===== config.mk =====
export PLATFORM = ihp-sg13g2
export DESIGN_NAME = hw_phase_master
export DESIGN_NICKNAME = d
export VERILOG_FILES = /design/src/rtl/tl_pkg.sv /design/src/rtl/tl_tick_gen.sv /design/src/rtl/hw_phase_master.sv
export SDC_FILE = /design/constraint.sdc
export NUM_CORES = 1
export LEC_CHECK = 0
export ABC_AREA = 1
export BUFFER_PORTS_ARGS = -buffer_cell sg13g2_buf_2
export CELL_PAD_IN_SITES_DETAIL_PLACEMENT = 1
export CELL_PAD_IN_SITES_GLOBAL_PLACEMENT = 1
export CORE_AREA = 35 35 98 101
export DETAILED_ROUTE_END_ITERATION = 7
export DIE_AREA = 0 0 133 136
export PLACE_DENSITY = 0.77
export SYNTH_ARGS = -nofsm -noshare
export SYNTH_HDL_FRONTEND = slang
export SYNTH_SLANG_ARGS = --single-unit

===== constraint.sdc =====
create_clock -name clk -period 2.08 [get_ports clk]
set_clock_uncertainty 0.2 [all_clocks]
set_input_delay 0.416 -clock clk [delete_from_list [all_inputs] [get_ports clk]]
set_output_delay 0.416 -clock clk [all_outputs]
set_load 0.01 [all_outputs]

===== src/rtl/tl_pkg.sv =====
// Shared encodings for the highway/country-road intersection controllers.
package tl_pkg;

    localparam logic [2:0] LED_GREEN  = 3'b100;
    localparam logic [2:0] LED_YELLOW = 3'b010;
    localparam logic [2:0] LED_RED    = 3'b001;

    typedef enum logic [1:0] {
        PH_HW_GREEN  = 2'b00,
        PH_HW_YELLOW = 2'b01,
        PH_CR_GREEN  = 2'b10,
        PH_CR_YELLOW = 2'b11
    } phase_e;

    function automatic phase_e next_phase(input phase_e p);
        case (p)
            PH_HW_GREEN:  next_phase = PH_HW_YELLOW;
            PH_HW_YELLOW: next_phase = PH_CR_GREEN;
            PH_CR_GREEN:  next_phase = PH_CR_YELLOW;
            default:      next_phase = PH_HW_GREEN;
        endcase
    endfunction

endpackage


===== src/rtl/tl_tick_gen.sv =====
// Timing-tick prescaler: tick once every TICK_DIV clocks, restartable at a phase boundary.
module tl_tick_gen #(
    parameter int unsigned TICK_DIV = 1
) (
    input  logic clk,
    input  logic rst_n,
    input  logic restart_i,
    output logic tick_o
);

    localparam int unsigned PW = (TICK_DIV > 1) ? $clog2(TICK_DIV) : 1;
    localparam logic [PW-1:0] LAST = PW'(TICK_DIV - 1);

    logic [PW-1:0] pre_q, pre_d;

    // With TICK_DIV=1 the count is pinned at 0 == LAST, so tick is constantly high.
    always_comb begin
        tick_o = (pre_q == LAST);
        if (restart_i || tick_o) begin
            pre_d = '0;
        end else begin
            pre_d = pre_q + 1'b1;
        end
    end

    always_ff @(posedge clk or negedge rst_n) begin
        if (!rst_n) begin
            pre_q <= '0;
        end else begin
            pre_q <= pre_d;
        end
    end

endmodule


===== src/rtl/hw_phase_master.sv =====
// Highway-side phase master: owns the phase timer, drives highway lamps,
// and issues the shared time_out strobe and CR_Ena handover request.
module hw_phase_master
    import tl_pkg::*;
#(
    parameter int unsigned TICK_DIV     = 1,
    parameter int unsigned CNT_W        = 16,
    parameter int unsigned HW_GREEN_MIN = 8,
    parameter int unsigned HW_YELLOW_T  = 3,
    parameter int unsigned CR_GREEN_T   = 5,
    parameter int unsigned CR_YELLOW_T  = 2
) (
    input  logic       clk,
    input  logic       rst_n,
    input  logic       car_sensor,
    output logic [2:0] hw_led,
    output logic       cr_ena,
    output logic       time_out,
    output logic [1:0] phase
);

    localparam longint unsigned CAP = 64'd1 << CNT_W;

    if (CNT_W < 1 || CNT_W > 32 || TICK_DIV < 1 || TICK_DIV > 65535 ||
        HW_GREEN_MIN < 1 || HW_YELLOW_T < 1 || CR_GREEN_T < 1 || CR_YELLOW_T < 1 ||
        64'(HW_GREEN_MIN) > CAP || 64'(HW_YELLOW_T) > CAP ||
        64'(CR_GREEN_T) > CAP || 64'(CR_YELLOW_T) > CAP) begin : g_param_check
        $error("hw_phase_master: illegal parameter value");
    end

    function automatic logic [CNT_W-1:0] load_val(input phase_e p);
        case (p)
            PH_HW_YELLOW: load_val = CNT_W'(HW_YELLOW_T - 1);
            PH_CR_GREEN:  load_val = CNT_W'(CR_GREEN_T - 1);
            PH_CR_YELLOW: load_val = CNT_W'(CR_YELLOW_T - 1);
            default:      load_val = CNT_W'(HW_GREEN_MIN - 1);
        endcase
    endfunction

    phase_e           phase_q, phase_d;
    logic [CNT_W-1:0] cnt_q, cnt_d;
    logic             sync1_q, sync2_q;
    logic             tick;
    logic             qual;

    tl_tick_gen #(
        .TICK_DIV(TICK_DIV)
    ) u_tick (
        .clk      (clk),
        .rst_n    (rst_n),
        .restart_i(time_out),
        .tick_o   (tick)
    );

    always_ff @(posedge clk or negedge rst_n) begin
        if (!rst_n) begin
            sync1_q <= 1'b0;
            sync2_q <= 1'b0;
        end else begin
            sync1_q <= car_sensor;
            sync2_q <= sync1_q;
        end
    end

    always_ff @(posedge clk or negedge rst_n) begin
        if (!rst_n) begin
            phase_q <= PH_HW_GREEN;
            cnt_q   <= load_val(PH_HW_GREEN);
        end else begin
            phase_q <= phase_d;
            cnt_q   <= cnt_d;
        end
    end

    // Outputs depend only on registered state, never directly on car_sensor.
    always_comb begin
        phase_d  = phase_q;
        cnt_d    = cnt_q;
        hw_led   = LED_RED;
        cr_ena   = 1'b0;
        qual     = (phase_q == PH_HW_GREEN) ? sync2_q : 1'b1;
        time_out = tick & (cnt_q == '0) & qual;

        case (phase_q)
            PH_HW_GREEN:  hw_led = LED_GREEN;
            PH_HW_YELLOW: begin
                hw_led = LED_YELLOW;
                cr_ena = 1'b1;
            end
            PH_CR_GREEN:  hw_led = LED_RED;
            PH_CR_YELLOW: hw_led = LED_RED;
            default:      hw_led = LED_RED;
        endcase

        if (time_out) begin
            phase_d = next_phase(phase_q);
            cnt_d   = load_val(phase_d);
        end else if (tick && cnt_q != '0) begin
            cnt_d = cnt_q - 1'b1;
        end
    end

    assign phase = phase_q;

endmodule

Word-level counts from Yosys, hierarchy flattened
Cells that the tools add are included.
Widths: inputs -> output; s select.
- add/sub/neg operators: 2
- eq/ne operators: 6
- multiplexer cells: 9
- bitwise logic cells: 3
- reductions and logical operators: 7
- operators with widths (kind ; count):
    $mux 16 ; 2
    $pmux 3 s3 ; 2
    $logic_not 16->1 ; 1
    $reduce_bool 16->1 ; 1
    $sub 16x1->16 const B ; 1
    $eq 2x2->1 const B ; 4
    $pmux 2 s3 ; 1
    $eq 2x1->1 const B ; 2
    $mux 1 ; 3
    $and 1x1->1 ; 2
    $logic_not 2->1 ; 1
    $mux 2 ; 1
    $reduce_bool 2->1 ; 1
    $reduce_or 2->1 ; 1
    $add 1x1->1 const B ; 1
    $logic_and 1x1->1 ; 1
    $logic_or 1x1->1 ; 1
    $not 1->1 ; 1
- register bits after elaboration: 21
- output and inout port bits: 7

Logic depth before layout (Yosys ltp)
Gate-level depths: netlist (run 1).
- depth after elaboration: 7
- gate-level depth with buffers: 10
- depth with buffers taken out: 10

Cells and area by module
A second synthesis (run 1) with hierarchy kept.
- cell total of the unflattened synthesis: 104
- area, all modules: 1734.6 µm²
- modules (own cells, without submodules) (module ; times used ; cells each ; area each (µm²) ; sequential area each (µm²)):
    hw_phase_master ; 1 ; 102 ; 1720.1 ; 979.8
    tl_tick_gen ; 1 ; 2 ; 14.5 ; 0.0

Worst setup path after synthesis (run 1)
Ideal clock, no wire load.
- path kind: register -> output
- from: register cnt_q[0]
- to: output port time_out
- data arrival time: 1.305 ns
- required time: 1.464 ns
- slack: 0.159 ns
- stages on the path, launching flop included: 9
- path buffers: 0
- cells stage by stage: dfrbpq_1 -> nand3_1 -> nor3_2 -> nand4_1 -> nor3_2 -> nand4_1 -> nor3_2 -> nand3_1 -> inv_1
- cells in the longest elaborated chain, start to end: 3
- ends and longest elaborated chain (element ; RTL line ; source):
    from (decl) ; hw_phase_master.sv:41 ; logic [CNT_W-1:0] cnt_q, cnt_d;
    from (signal assigned) ; hw_phase_master.sv:68 ; cnt_q <= load_val(PH_HW_GREEN);
    from (signal assigned) ; hw_phase_master.sv:71 ; cnt_q <= cnt_d;
    $logic_not 16->1 ; hw_phase_master.sv:82 ; time_out = tick & (cnt_q == '0) & qual;
    $and 1x1->1 (2 in series) ; hw_phase_master.sv:82 ;
    to (decl) ; hw_phase_master.sv:18 ; output logic time_out,
Every way passes these cells.

Worst setup path after layout (run 1)
Ends and elaborated chain as after synthesis.

==> qor.yml, run 1 <==
crit_fanout: 2
via_per_inst: 5.57
syn_inst: 106
powerDensity_nw_per_um2: 593
first_pass_iters: 4
peakVddDrop_uv: 7240
yosysSeqAreaShare_pct: 57.6
postPlaceCellArea_um2: 1820
violations: "setup timing"
drive_above_1_share_pct: 18.7
wl_per_cell_um: 23.9
p_leak_uw: 0.0936
dp_slack_ps: 50.8
rsz0062_at_grt: "yes"
slew_violations: 0
wirelength_um: 3700
status: "complete, but fails checks"
port_buffers: 9
h-tree-depth: 2
taps: 0
overflow: 0
clock_path_buffers: 2
num-fill-cells: 280
max_freq_ghz: 0.459
finalHoldViolations: 0
post-route-cell-area_um2: 2120
crit_type: "reg2out"
ys_types: 17
final.setup.tns_ps: -101
grt_max_degree: 9
detail_route.drc_violations: 0
area_growth_pct: 24.8
fin_ws_ps: -101
min_period_ps: 2180
switching_power_uw: 335
drt_iter0_markers: 39
drv_fanout: 0
switching_share_pct: 26.6
pwr-share-clk_pct: 9.8
slew_headroom_pct: 90.7
first_global_vias: 856
worstSetupStartpointType: "flop"
worstMarginPinSlew_ps: 234
cts_root_buf: "buf_2"
pwr-share-seq_pct: 65.4
dpl.hpwl_um: 2350
arrival_ps: 1560
dieArea_um2: 18100
track_usage_pct: 2.86
finalCritPeriodShare_pct: 105
initial_core_util_pct: 44.8
fin_worst_hold_slack_ps: 1.90
die_w_um: 133
p_int_uw: 925
grt_pass1_wl_um: 5630
antenna_found_initial: 0
antennaDiodeCount: 0
core_um2: 3800
num_io_pins: 10
num_vias: 864
end_kind: "primary output"
cts_tree: "built"
clk_pin_slew_ps: 50
syn-num-nets: 109
ys_seq_elements: 20
clock_sinks: 20
fin_nets: 160
p_comb_share_pct: 24.8
setup_viol: 1
cp.required_ps: 1460
clk_latency_ps: 190
multiInputGateArea_um2: 622
hp-class: "reg2reg"
ant_nets: 0
gp_congestion: 0.464
cts_buffers: 5
maxCapViolations: 0
ys_warn_count: 1
row_count: 16
netlist_area_um2: 1700
postSynthAreaPerCell_um2: 16.1
die_y_um: 136
seq_area_um2: 985
logic make-up after synthesis:
kind of cell              synth area share [%]
AOI/OAI and AO/OA                         6.93
xor gates and xnor gates                  2.56
buffers and inverters                     6.93
DFF                                       57.6
and+or+nand+nor                           26.0
through the flow:
stage / util, % / std cells / power (µW)
after floorplan: - / 106 / 993
after global placement: 47.9 / 120 / 1090
after detailed placement: 47.9 / 120 / 1110
after CTS: 53.3 / 147 / 1250
after global routing: 55.9 / 155 / 1340
final: 55.9 / 155 / 1260
cells in the mapped netlist, drive strengths merged:
| cell type | count | share of area, % |
|---|---|---|
| dfrbpq | 20 | 58 |
| nand2 | 20 | 8.7 |
| inv | 19 | 6.1 |
| o21ai | 10 | 5.3 |
| nand3 | 8 | 4.3 |
| nor2 | 8 | 3.6 |
| nor3 | 8 | 6.4 |
| a21oi | 3 | 1.6 |
| nand4 | 3 | 1.9 |
| buf | 2 | 0.85 |
| xnor2 | 2 | 1.7 |
| nand2b | 1 | 0.53 |
| nor2b | 1 | 0.53 |
| xor2 | 1 | 0.85 |
timing repair:
item,CTS,global route
gates cloned,0,0
pin swaps,7,14
setup buffers,22,14
endpoints found under the hold margin,0,0
hold buffers,0,0
setup endpoints to repair,1,12
gates resized for setup,2,7
power by group through the flow:
stage | clock, µW | sequential (µW) | combinational [µW]
after floorplan | 0 | 812 | 181
after global placement | 0 | 820 | 275
after detailed placement | 0 | 832 | 279
after CTS | 126 | 821 | 304
after global routing | 144 | 837 | 355
final | 123 | 824 | 313
final timing paths:
check	startpoint	end	slack [ps]	cells past startpoint
max	cnt_q[0]	time_out	-100	10
min	sync1_q	sync2_q	2	0
max reg2reg	cnt_q[0]	cnt_q[2]	100	12
min reg2reg	sync1_q	sync2_q	2	0
max in group asynchronous	rst_n	cnt_q[4]	1130	2
min in group asynchronous	rst_n	cnt_q[11]	250	1
area by class of cell:
type / instances / area share, %
inverter: 19 / 4.87
sequential: 20 / 46.4
timing repair buffer: 46 / 17.3
clock buffer: 5 / 2.13
multi-input combinational: 65 / 29.3
metal layers:
metal / vias to the layer above / track usage [%] / wire, µm / share of wire (%)
Metal5: - / 0 / 0 / 0
Metal4: 0 / 0 / 118 / 3.2
Metal3: 16 / 3.75 / 1330 / 36
Metal2: 391 / 8.22 / 2250 / 61
Metal1: 457 / - / - / -
registers in the layout, summed over array words and instances (netlist names):
signal / cells
cnt_q: 16
phase: 2
sync1_q: 1
sync2_q: 1
layout by cell type (no fill, tap or decap):
master	count
nor2b_1	1
inv_1	19
nor3_1	1
nand2_1	18
dfrbpq_1	17
buf_1	35
a21oi_1	3
nor2_2	1
xnor2_1	2
nand2_2	2
nand2b_1	1
dfrbpq_2	3
nor2_1	7
o21ai_1	10
nand4_1	3
buf_8	1
buf_2	15
xor2_1	1
nand3_1	8
nor3_2	7
worst max-delay path, stage by stage (launching register included):
cell      delay, ps
dfrbpq_2        200
nand3_1         130
nor3_2          120
nand4_1         170
nor3_2          120
buf_1           100
nand4_1         140
nor3_2          120
nand3_1         140
inv_1            50
buf_2            90
Power figures use the tool's default switching activity.
==> inputs of run 2 (changes only) <==
--- a/config.mk
+++ b/config.mk
@@ -12,7 +12,7 @@
 export CORE_AREA = 35 35 98 101
 export DETAILED_ROUTE_END_ITERATION = 7
 export DIE_AREA = 0 0 133 136
-export PLACE_DENSITY = 0.77
+export PLACE_DENSITY_LB_ADDON = 0.1
 export SYNTH_ARGS = -nofsm -noshare
 export SYNTH_HDL_FRONTEND = slang
 export SYNTH_SLANG_ARGS = --single-unit
==> constraint.sdc (replaced) <==
create_clock -name clk -period 2.4 [get_ports clk]
set_clock_uncertainty 0.2 [all_clocks]
set_input_delay 0.48 -clock clk [delete_from_list [all_inputs] [get_ports clk]]
set_output_delay 0.48 -clock clk [all_outputs]
set_load 0.01 [all_outputs]
==> qor.yml, run 2 (synthesis gave the netlist of run 1 again) <==
metal3_length_um: 1460  # +9.5%
detail_route.drc_violations: 0  # unchanged
first_global_vias: 755  # -12%
post-route-cell-area_um2: 1910  # -10%
rsz0062_at_grt: "yes"
track_usage_pct: 2.34  # -0.51 points
worst-r2r-setup-slack_ps: 460  # +360 ps
gp_congestion: 0.504  # +8.6%
taps: 0  # unchanged
die_w_um: 133  # unchanged
route.metal4.wl_um: 22  # -81%
powerDensity_nw_per_um2: 556  # -6.3%
finalCritPeriodShare_pct: 96.0
final_cell_mix: "19 x inv_1, 19 x nand2_1, 18 x dfrbpq_1, 15 x buf_2, 11 x buf_1"
cp.required_ps: 1720  # +260 ps
slew_headroom_pct: 90.4  # -0.22 points
finalHoldViolations: 0  # unchanged
ant_nets: 0  # unchanged
core_um2: 3800  # unchanged
port_buffers: 9  # unchanged
drt_iter0_markers: 38  # -2.6%
reg2reg_depth: 10  # -2
clk_latency_ps: 200  # about the same
fin_nets: 135  # -16%
grt_pass1_wl_um: 4440  # -21%
min_period_ps: 2300
dp_slack_ps: 206  # +156 ps
overflow: 0  # unchanged
clock_sinks: 20  # unchanged
via_per_inst: 5.69  # +2.1%
num-fill-cells: 277  # -1.1%
dpl.hpwl_um: 2260  # -3.9%
largest_register: "cnt_q"
clock_path_buffers: 2  # unchanged
wirelength_um: 2900  # -22%
die_y_um: 136  # unchanged
peakVddDrop_uv: 3750  # -48%
num_vias: 740  # -14%
arrival_ps: 1620  # +60 ps
cts_tree: "built"
grt_max_degree: 9  # unchanged
drv_fanout: 0  # unchanged
slew_violations: 0  # unchanged
drt-metal2-wl_um: 1420  # -37%
largest_register_ffs: 16  # unchanged
first_pass_iters: 4  # unchanged
area_growth_pct: 12.0
worstSetupStartpointType: "flop"
fin_ws_ps: 96.9  # +198 ps
cts_buffers: 5  # unchanged
h-tree-depth: 2  # unchanged
maxCapViolations: 0  # unchanged
row_count: 16  # unchanged
dieArea_um2: 18100  # unchanged
ctsHoldBuffers: 0  # unchanged
crit_fanout: 4  # +2
holdPathStages: 0  # unchanged
initial_core_util_pct: 44.8  # unchanged
status: "finished clean"
setup_viol: 0  # -1
clk_pin_slew_ps: 60  # about the same
p_leak_uw: 0.112  # +20%
worstMarginPinSlew_ps: 240  # +5.46 ps
wl_per_cell_um: 22.3  # -6.6%
drive_above_1_share_pct: 18.5  # -0.25 points
end_kind: "primary output"
antenna_found_initial: 0  # unchanged
num_io_pins: 10  # unchanged
cts_root_buf: "buf_2"
crit_type: "reg2out"
postPlaceCellArea_um2: 1800  # -1.2%
max_freq_ghz: 0.434
antennaDiodeCount: 0  # unchanged
hp-class: "reg2reg"
[run 2: routing by layer]
metal | track usage (%) | share of wire, %
Metal2 | 4.87 | 49
Metal3 | 4.51 | 50
Metal4 | 0 | 0.76
Metal5 | 0 | 0
[run 2: report_power, final]
part | internal [µW] | switching, µW | total (µW)
Sequential | 638 | 74.7 | 713
Combinational | 110 | 126 | 236
Clock | 41.4 | 69.1 | 111
[run 2: per-stage QoR]
stage	TNS (ps)	hold WS [ps]	utilization, %	total power (µW)	cells
2_1_floorplan	0	-16.4	-	861	106
3_3_place_gp	0	-8.87	47.3	954	117
3_5_place_dp	0	-8.45	47.3	958	117
4_1_cts	0	5.50	48.7	1070	123
5_1_grt	-36.7	10.2	50.1	1130	130
6_report	0	2.21	50.1	1060	130
[run 2: what timing repair did]
action                     4_1_cts  5_1_grt
setup buffers                    1        7
setup endpoints to repair        1        1
pin swaps                        1        6
gates resized for setup          0        2
[run 2: worst paths after layout]
check	startpoint	endpoint
max	cnt_q[0]	time_out
max in group asynchronous	rst_n	cnt_q[4]
min reg2reg	sync1_q	sync2_q
min in group asynchronous	rst_n	sync1_q
max reg2reg	cnt_q[0]	cnt_q[2]
min	sync1_q	sync2_q
[run 2: critical path: stages (launching register included)]
cell	delay (ps)
dfrbpq_2	220
nand3_1	120
nor3_2	130
nand4_1	130
buf_2	110
nor3_2	110
nand4_1	160
nor3_2	160
nand3_1	150
inv_1	50
buf_2	90
[run 2: layout make-up]
| class | instances | area, µm² | area share (%) |
|---|---|---|---|
| inverters | 19 | 103 | 5.42 |
| clock buffers | 5 | 45.4 | 2.38 |
| repair buffers | 21 | 171 | 8.94 |
| flip-flops and latches | 20 | 983 | 51.6 |
| multi-input cells | 65 | 604 | 31.7 |
==> inputs of run 3 (changes only) <==
--- a/config.mk
+++ b/config.mk
@@ -6,12 +6,12 @@
 export NUM_CORES = 1
 export LEC_CHECK = 0
 export ABC_AREA = 1
-export BUFFER_PORTS_ARGS = -buffer_cell sg13g2_buf_2
 export CELL_PAD_IN_SITES_DETAIL_PLACEMENT = 1
 export CELL_PAD_IN_SITES_GLOBAL_PLACEMENT = 1
 export CORE_AREA = 35 35 98 101
 export DETAILED_ROUTE_END_ITERATION = 7
 export DIE_AREA = 0 0 133 136
+export DONT_BUFFER_PORTS = 1
 export PLACE_DENSITY_LB_ADDON = 0.1
 export SYNTH_ARGS = -nofsm -noshare
 export SYNTH_HDL_FRONTEND = slang
==> qor.yml, run 3 (synthesis gave the netlist of run 1 again) <==
worst-r2r-setup-slack_ps: 420  # -40 ps
worstMarginPinSlew_ps: 221  # -19.1 ps
slew_violations: 0  # unchanged
drive_above_1_share_pct: 13.2  # -5.2 points
die_w_um: 133  # unchanged
p_leak_uw: 0.118  # +5.2%
largest_register: "cnt_q"
core_um2: 3800  # unchanged
grt_max_degree: 21  # +12
crit_fanout: 4  # unchanged
arrival_ps: 1610  # about the same
min-delay-start: "sync1_q"
status: "finished clean"
ctsHoldBuffers: 0  # unchanged
setup_viol: 0  # unchanged
clock_sinks: 20  # unchanged
ant_nets: 0  # unchanged
cts_tree: "built"
fin_nets: 126  # -6.7%
num_vias: 714  # -3.5%
detail_route.drc_violations: 0  # unchanged
dieArea_um2: 18100  # unchanged
first_pass_iters: 4  # unchanged
drv_fanout: 0  # unchanged
crit_type: "reg2out"
clk_latency_ps: 190  # about the same
worstSetupStartpointType: "flop"
peakVddDrop_uv: 3590  # -4.2%
first_global_vias: 710  # -6.0%
reg2reg_depth: 11  # +1
metal3_length_um: 1360  # -6.8%
via_per_inst: 5.90  # +3.7%
track_usage_pct: 2.21  # -0.13 points
area_growth_pct: 7.36
maxCapViolations: 0  # unchanged
end_kind: "primary output"
initial_core_util_pct: 44.8  # unchanged
wirelength_um: 2770  # -4.4%
cts_root_buf: "buf_2"
min_period_ps: 2290  # -10.0 ps
finalCritPeriodShare_pct: 95.5  # -0.42 points
wl_per_cell_um: 22.9  # +2.7%
clk_pin_slew_ps: 60  # about the same
taps: 0  # unchanged
finalHoldViolations: 0  # unchanged
gp_congestion: 0.496  # -1.4%
post-route-cell-area_um2: 1830  # -4.2%
row_count: 16  # unchanged
hold-path-endpoint: "sync2_q"
route.metal4.wl_um: 29  # +32%
clock_path_buffers: 2  # unchanged
max_freq_ghz: 0.436  # +0.44%
num_io_pins: 10  # unchanged
cts_buffers: 5  # unchanged
h-tree-depth: 2  # unchanged
port_buffers: 0  # -9
drt-metal2-wl_um: 1380  # -2.5%
antenna_found_initial: 0  # unchanged
timing.rr.start: "cnt_q[0]"
postPlaceCellArea_um2: 1700  # -5.3%
powerDensity_nw_per_um2: 558  # +0.32%
final_cell_mix: "19 x nand2_1, 18 x inv_1, 18 x dfrbpq_1, 11 x buf_1, 10 x o21ai_1"
reg2reg_to: "cnt_q[2]"
cp.required_ps: 1720  # about the same
overflow: 0  # unchanged
hp-class: "reg2reg"
drt_iter0_markers: 17  # -55%
die_y_um: 136  # unchanged
final_common_cell: "nand2_1"
final.setup.tns_ps: 0  # unchanged
antennaDiodeCount: 0  # unchanged
holdPathStages: 0  # unchanged
dpl.hpwl_um: 2020  # -11%
slew_headroom_pct: 91.2  # +0.76 points
grt_pass1_wl_um: 4310  # -2.9%
largest_register_ffs: 16  # unchanged
[run 3: changes by cell type in the layout (fill, tap and decap cells not counted), sizes merged]
cell | before | now
buf | 26 | 17
[run 3: layer usage]
metal	track usage, %	part of all wire, %	vias up
Metal1	-	-	385
Metal2	4.97	50	320
Metal3	3.95	49	9
Metal4	0.0254	1.0	0
Metal5	0	0	-
[run 3: area by class of cell]
cell class | count | area [µm²]
multi-input cells | 65 | 604
repair buffers | 12 | 88.9
inverters | 19 | 105
fillers | 271 | 1980
flip-flops and latches | 20 | 983
clock buffers | 5 | 45.4
[run 3: power breakdown]
part	switching (µW)	total [µW]	internal (µW)
Clock	67.8	109	41.4
Sequential	80.2	719	639
Combinational	107	191	83.8
[run 3: per-stage QoR]
step | total power, µW | instances | setup WS [ps] | util [%] | hold WS [ps]
floorplan | 861 | 106 | 415 | - | -16.4
global placement | 911 | 106 | 326 | 44.8 | -9.50
detailed placement | 914 | 106 | 238 | 44.8 | -6.75
CTS | 1020 | 112 | 41.0 | 46.1 | 7.78
global route | 1080 | 121 | -66.4 | 48.0 | 12.9
finish | 1020 | 121 | 107 | 48.0 | 3.49
[run 3: worst max path at each step]
stage | start | to | slack (ps) | cells after the start
5_1_grt | cnt_q[1] | time_out | -70 | 9
3_5_place_dp | cnt_q[0] | time_out | 240 | 8
2_1_floorplan | cnt_q[0] | time_out | 410 | 8
6_report | cnt_q[1] | time_out | 110 | 9
3_3_place_gp | cnt_q[0] | time_out | 330 | 8
4_1_cts | cnt_q[0] | time_out | 40 | 8
[run 3: worst max-delay path, cell delays in order (launching register included)]
cell      delay (ps)
dfrbpq_2         210
nand3_1          110
nor3_2           120
nand4_1          140
buf_2            120
nor3_2           120
nand4_1          160
nor3_2           190
nand3_1          180
inv_2             70
[run 3: timing repair]
action,in CTS,in global routing
gates resized for setup,0,3
pin swaps,1,7
setup buffers,1,9
setup endpoints to repair,1,1
